==> config.mk <==
export PLATFORM = asap7
export DESIGN_NAME = id_ex_pipe_reg
export DESIGN_NICKNAME = d
export VERILOG_FILES = /design/src/rtl/id_ex_pipe_reg.sv
export SDC_FILE = /design/constraint.sdc
export NUM_CORES = 1
export LEC_CHECK = 0
export ABC_CLOCK_PERIOD_IN_PS = 228
export BUFFER_PORTS_ARGS = -buffer_cell BUFx2_ASAP7_75t_R
export CAP_MARGIN = 40
export CORE_AREA = 2 2 21.5 21.7
export CORNER = BC
export CTS_CLUSTER_SIZE = 28
export DETAILED_ROUTE_END_ITERATION = 10
export DIE_AREA = 0 0 23.5 23.7
export PLACE_DENSITY_LB_ADDON = 0.3
export REMOVE_ABC_BUFFERS = 1
export SLEW_MARGIN = 20
export SYNTH_ARGS = -nofsm -noshare
export SYNTH_HDL_FRONTEND = slang
export SYNTH_SLANG_ARGS = --single-unit
==> constraint.sdc <==
# times in ps, capacitances in fF
create_clock -name clk -period 228 [get_ports clk]
set_clock_uncertainty 15 [all_clocks]
set_input_delay 45.6 -clock clk [delete_from_list [all_inputs] [get_ports clk]]
set_output_delay 45.6 -clock clk [all_outputs]
set_load 10 [all_outputs]
==> src/rtl/id_ex_pipe_reg.sv <==
// ID->EX pipeline register with load-use hazard detection, single-bubble insertion,
// flush/hold control and a saturating count of inserted bubbles.
module id_ex_pipe_reg #(
   parameter int XLEN  = 32,
   parameter int CNT_W = 16
) (
   input  logic             clk,
   input  logic             rst,
   input  logic             id_valid,
   input  logic [16:0]      id_ctrl,
   input  logic [XLEN-1:0]  id_pc,
   input  logic [XLEN-1:0]  id_rs1_data,
   input  logic [XLEN-1:0]  id_rs2_data,
   input  logic [XLEN-1:0]  id_imm,
   input  logic [4:0]       id_rs1,
   input  logic [4:0]       id_rs2,
   input  logic [4:0]       id_rd,
   input  logic [2:0]       id_funct3,
   input  logic [6:0]       id_funct7,
   input  logic             id_use_rs1,
   input  logic             id_use_rs2,
   input  logic             flush,
   input  logic             hold,
   output logic             ex_valid,
   output logic [16:0]      ex_ctrl,
   output logic [XLEN-1:0]  ex_pc,
   output logic [XLEN-1:0]  ex_rs1_data,
   output logic [XLEN-1:0]  ex_rs2_data,
   output logic [XLEN-1:0]  ex_imm,
   output logic [4:0]       ex_rs1,
   output logic [4:0]       ex_rs2,
   output logic [4:0]       ex_rd,
   output logic [2:0]       ex_funct3,
   output logic [6:0]       ex_funct7,
   output logic             hazard_stall,
   output logic [CNT_W-1:0] bubble_cnt
);

   localparam logic [CNT_W-1:0] CNT_MAX = '1;

   // ex_ctrl[3] is MemReadEn: a load in EX whose rd the ID instruction reads.
   logic ex_is_load;
   logic rs1_hit;
   logic rs2_hit;
   logic haz;

   always_comb begin
      ex_is_load   = ex_valid & ex_ctrl[3] & (ex_rd != 5'd0);
      rs1_hit      = id_use_rs1 & (ex_rd == id_rs1);
      rs2_hit      = id_use_rs2 & (ex_rd == id_rs2);
      haz          = ex_is_load & id_valid & (rs1_hit | rs2_hit);
      hazard_stall = haz & ~flush;
   end

   always_ff @(posedge clk) begin
      if (rst || flush || (!hold && haz)) begin
         // Reset, flush and load-use bubbles all present an empty, side-effect-free EX slot.
         ex_valid    <= 1'b0;
         ex_ctrl     <= '0;
         ex_pc       <= '0;
         ex_rs1_data <= '0;
         ex_rs2_data <= '0;
         ex_imm      <= '0;
         ex_rs1      <= '0;
         ex_rs2      <= '0;
         ex_rd       <= '0;
         ex_funct3   <= '0;
         ex_funct7   <= '0;
      end else if (!hold) begin
         ex_valid    <= id_valid;
         ex_ctrl     <= id_valid ? id_ctrl : 17'd0;
         ex_pc       <= id_pc;
         ex_rs1_data <= id_rs1_data;
         ex_rs2_data <= id_rs2_data;
         ex_imm      <= id_imm;
         ex_rs1      <= id_rs1;
         ex_rs2      <= id_rs2;
         ex_rd       <= id_rd;
         ex_funct3   <= id_funct3;
         ex_funct7   <= id_funct7;
      end
   end

   // Only a genuine load-use bubble counts; flush and hold take precedence.
   always_ff @(posedge clk) begin
      if (rst) begin
         bubble_cnt <= '0;
      end else if (!flush && !hold && haz && (bubble_cnt != CNT_MAX)) begin
         bubble_cnt <= bubble_cnt + 1'b1;
      end
   end

endmodule
==> metrics <==
outcome=complete, but fails checks; violations in the final reports=setup timing; unrepaired setup endpoints after global routing=yes; fmax=between 3000 and 4000 MHz; warning count from the yosys run=1; via-per-instance ratio=a little over 6; full die area=557 µm²; total power divided by cell area=~18000 mW/mm²; cell internal power dissipation=roughly 2.3 mW; combined area of the multi-input logic cells=45.7 µm²; part of the Yosys area used for sequential elements=between 40% and 50%; CTS H-tree depth=4; proportion of register bits with asynchronous set or reset after synthesis=0%; final routed DRC violation total=0; First DRT Iteration DRCs=a little over 200; CTS buffer count=17; Req. time, crit path=167 ps; first-pass detailed-route iteration total=4; leading cell types by total area after synthesis=DFFHQNx1_ASAP7_75t_R (48%), OA211x2_ASAP7_75t_R (17%), OR2x2_ASAP7_75t_R (12%); Final ANT Viol Nets=0; number of maximum-capacitance violations=0; total power consumption of the routed design=around 3.1 mW; final instance count without filler cells=around 1600; remaining global-route overflow=0; Row Count=72; Slew Limit Fails=0; placeable core region=approximately 380 µm²; slew at the pin with the worst max-slew slack=roughly 230 ps; number of nets in the final layout=~1600; fill count=about 1800; Sequential Power Share=41.5%; number of clock sinks=about 190; number of placed I/O pins=365; fraction of layout cells with a size suffix above 1=slightly above 70%; startpoint kind of the worst setup timing path=register; clock network fraction of total power=between 30% and 40%; input/output buffers=~360; Placed Instance Area=around 140 µm²; NetSw=about 0.87 mW; placed wire-length estimate after detailed placement=2580 µm; cell chosen for the clock root=BUFx4_ASAP7_75t_R; overall die width=~24 µm; share of the clock period used by the worst path after layout=133%; layout overhead on the synthesized area=52.6%; worst vdd ir=about 5.8 mV; largest net degree at the start of global routing=136; Placed Instances=1352; Routed WL=about 3700 µm; Overall Global Routing Usage=around 8%; top-area cell type share of the netlist area=approximately half; clock slew seen by the registers of the worst setup and hold paths=between 15 and 20 ps; cell area after synthesis=roughly 110 µm²; distinct cell type count of the synthesized netlist=30; critical path start-end classification=register to primary output; setup slack after layout=-74.6 ps; maximum fanout count along the critical path=4; wire length of the first global-routing pass=roughly 5500 µm; worst-case clock buffer depth=2; detailed-route via count=between 9000 and 10000; Max-Slew Margin vs Limit=29.2%; core occupancy in the finished layout=a little under half; biggest area consumer among synthesized cells=DFFHQNx1_ASAP7_75t_R; initial cell density of the core=29.8%; static power due to leakage=121 nW; Register Area=54.6 µm²; diode count=0; average size of a mapped cell=0.131 µm²; worst-case hold slack=between 5 and 6 ps; clock period minus final worst setup slack=~300 ps; Sw Ratio=approximately 28%; arrival time at the worst endpoint=between 200 and 250 ps; Hold Path Class=input pin to register; portion of total power attributed to combinational logic=between 20% and 30%; post-synthesis instance total=861; overall die height=between 20 and 25 µm; synthesized flop and latch total=around 190; placement-stage worst setup slack=-41.4 ps; final setup TNS=-5142 ps; endpoints failing setup=approximately 190; area of all placed cells without fillers=around 170 µm²; kind of capture point of the worst setup path=primary output; WL per Instance=around 2.3 µm; number of global-route vias before repair=9443; Final Hold Violating Endpoints=0; final estimated routing congestion in global placement=approximately 0.56; clock latency on the worst-skew pair=66 ps; most used flip-flop cell after synthesis=DFFHQNx1_ASAP7_75t_R; clock tree from TritonCTS=done
-- routing by layer --
metal  GRT usage [%]  wire length [µm]  share of wire [%]
M3              13.6              1510                 41
M2              16.0              1380                 37
M7                 0                 0                  0
M4              5.32               522                 14
M6                 0                 0                  0
M5              4.22               309                8.3
-- path summary, 6_finish.rpt --
check | endpoint | cells past startpoint | slack, ps | from
hold / removal | ex_rs1[2] | 3 | 5 | id_rs1[2]
hold reg to reg | bubble_cnt[15] | 1 | 30 | bubble_cnt[15]
setup / recovery | hazard_stall | 7 | -75 | ex_rd[1]
setup reg to reg | ex_pc[23] | 9 | -38 | ex_rd[1]
-- power by group through the flow --
stage | clock network (mW) | registers, mW | logic, mW
after floorplan | 0 | 1.34 | 0.345
after global placement | 0 | 1.34 | 0.516
after detailed placement | 0 | 1.34 | 0.516
after CTS | 1.21 | 1.30 | 0.648
after global routing | 1.25 | 1.30 | 0.669
final | 1.19 | 1.30 | 0.645
-- synthesized netlist by cell type (all sizes together), types with 5 or more instances --
library cell,n
OR3,7
DFFHQN,187
AO22,17
XOR2,10
AND3,5
AO21,10
OR2,156
NOR2,7
OA211,160
AND2,22
INV,193
BUF,59
-- repair_timing --
item                                   CTS  global route
pin swaps                               21            16
hold buffers                           176             5
setup endpoints to repair              188           196
resized for setup                      122            28
setup buffers                           24             7
endpoints found under the hold margin  161             5
gates cloned                            25             3
-- worst max-delay path, cell delays in order (launching register included) --
cell	delay, ps
DFFHQNx2_ASAP7_75t_R	52
XOR2x2_ASAP7_75t_R	28
AND4x1_ASAP7_75t_R	25
AOI22x1_ASAP7_75t_R	10
OR2x2_ASAP7_75t_R	19
BUFx3_ASAP7_75t_R	14
NOR2x2_ASAP7_75t_R	8
BUFx6f_ASAP7_75t_R	16
-- logic make-up (layout without fill, tap and decap cells) --
group,Yosys count,count (layout),share of synthesized area (%)
compound gates,196,196,20.4
flops,187,187,48.5
xor+xnor,11,11,1.57
buf+inv,252,855,12.2
simple gates,215,216,17.4
-- layout by cell type (no fill, tap or decap), types with 11 or more instances in the layout --
cell type	Yosys	layout
AND2x4_ASAP7_75t_R	0	18
AO22x1_ASAP7_75t_R	17	17
BUFx10_ASAP7_75t_R	0	16
BUFx12f_ASAP7_75t_R	1	11
BUFx2_ASAP7_75t_R	46	535
BUFx3_ASAP7_75t_R	2	42
BUFx6f_ASAP7_75t_R	10	40
DFFHQNx1_ASAP7_75t_R	187	182
INVx1_ASAP7_75t_R	193	190
OA211x2_ASAP7_75t_R	160	160
OR2x2_ASAP7_75t_R	156	156
-- flip-flops by register name (all words and copies together), names as in the netlist --
register	cells
ex_funct7	7
bubble_cnt	16
ex_rs1_data	32
ex_rs2	5
ex_rs2_data	32
ex_funct3	3
ex_valid	1
ex_pc	32
ex_rs1	5
ex_rd	5
ex_imm	32
ex_ctrl	17
-- layout make-up --
| class | count | share of cell area [%] |
|---|---|---|
| sequential | 187 | 31.8 |
| timing repair buffer | 630 | 30.3 |
| multi-input combinational | 423 | 26.6 |
| inverter | 193 | 4.95 |
| clock buffer | 22 | 2.93 |
| tap | 144 | 2.45 |
| clock inverter | 10 | 0.951 |
No activity file was read; power rests on OpenSTA's default activity.
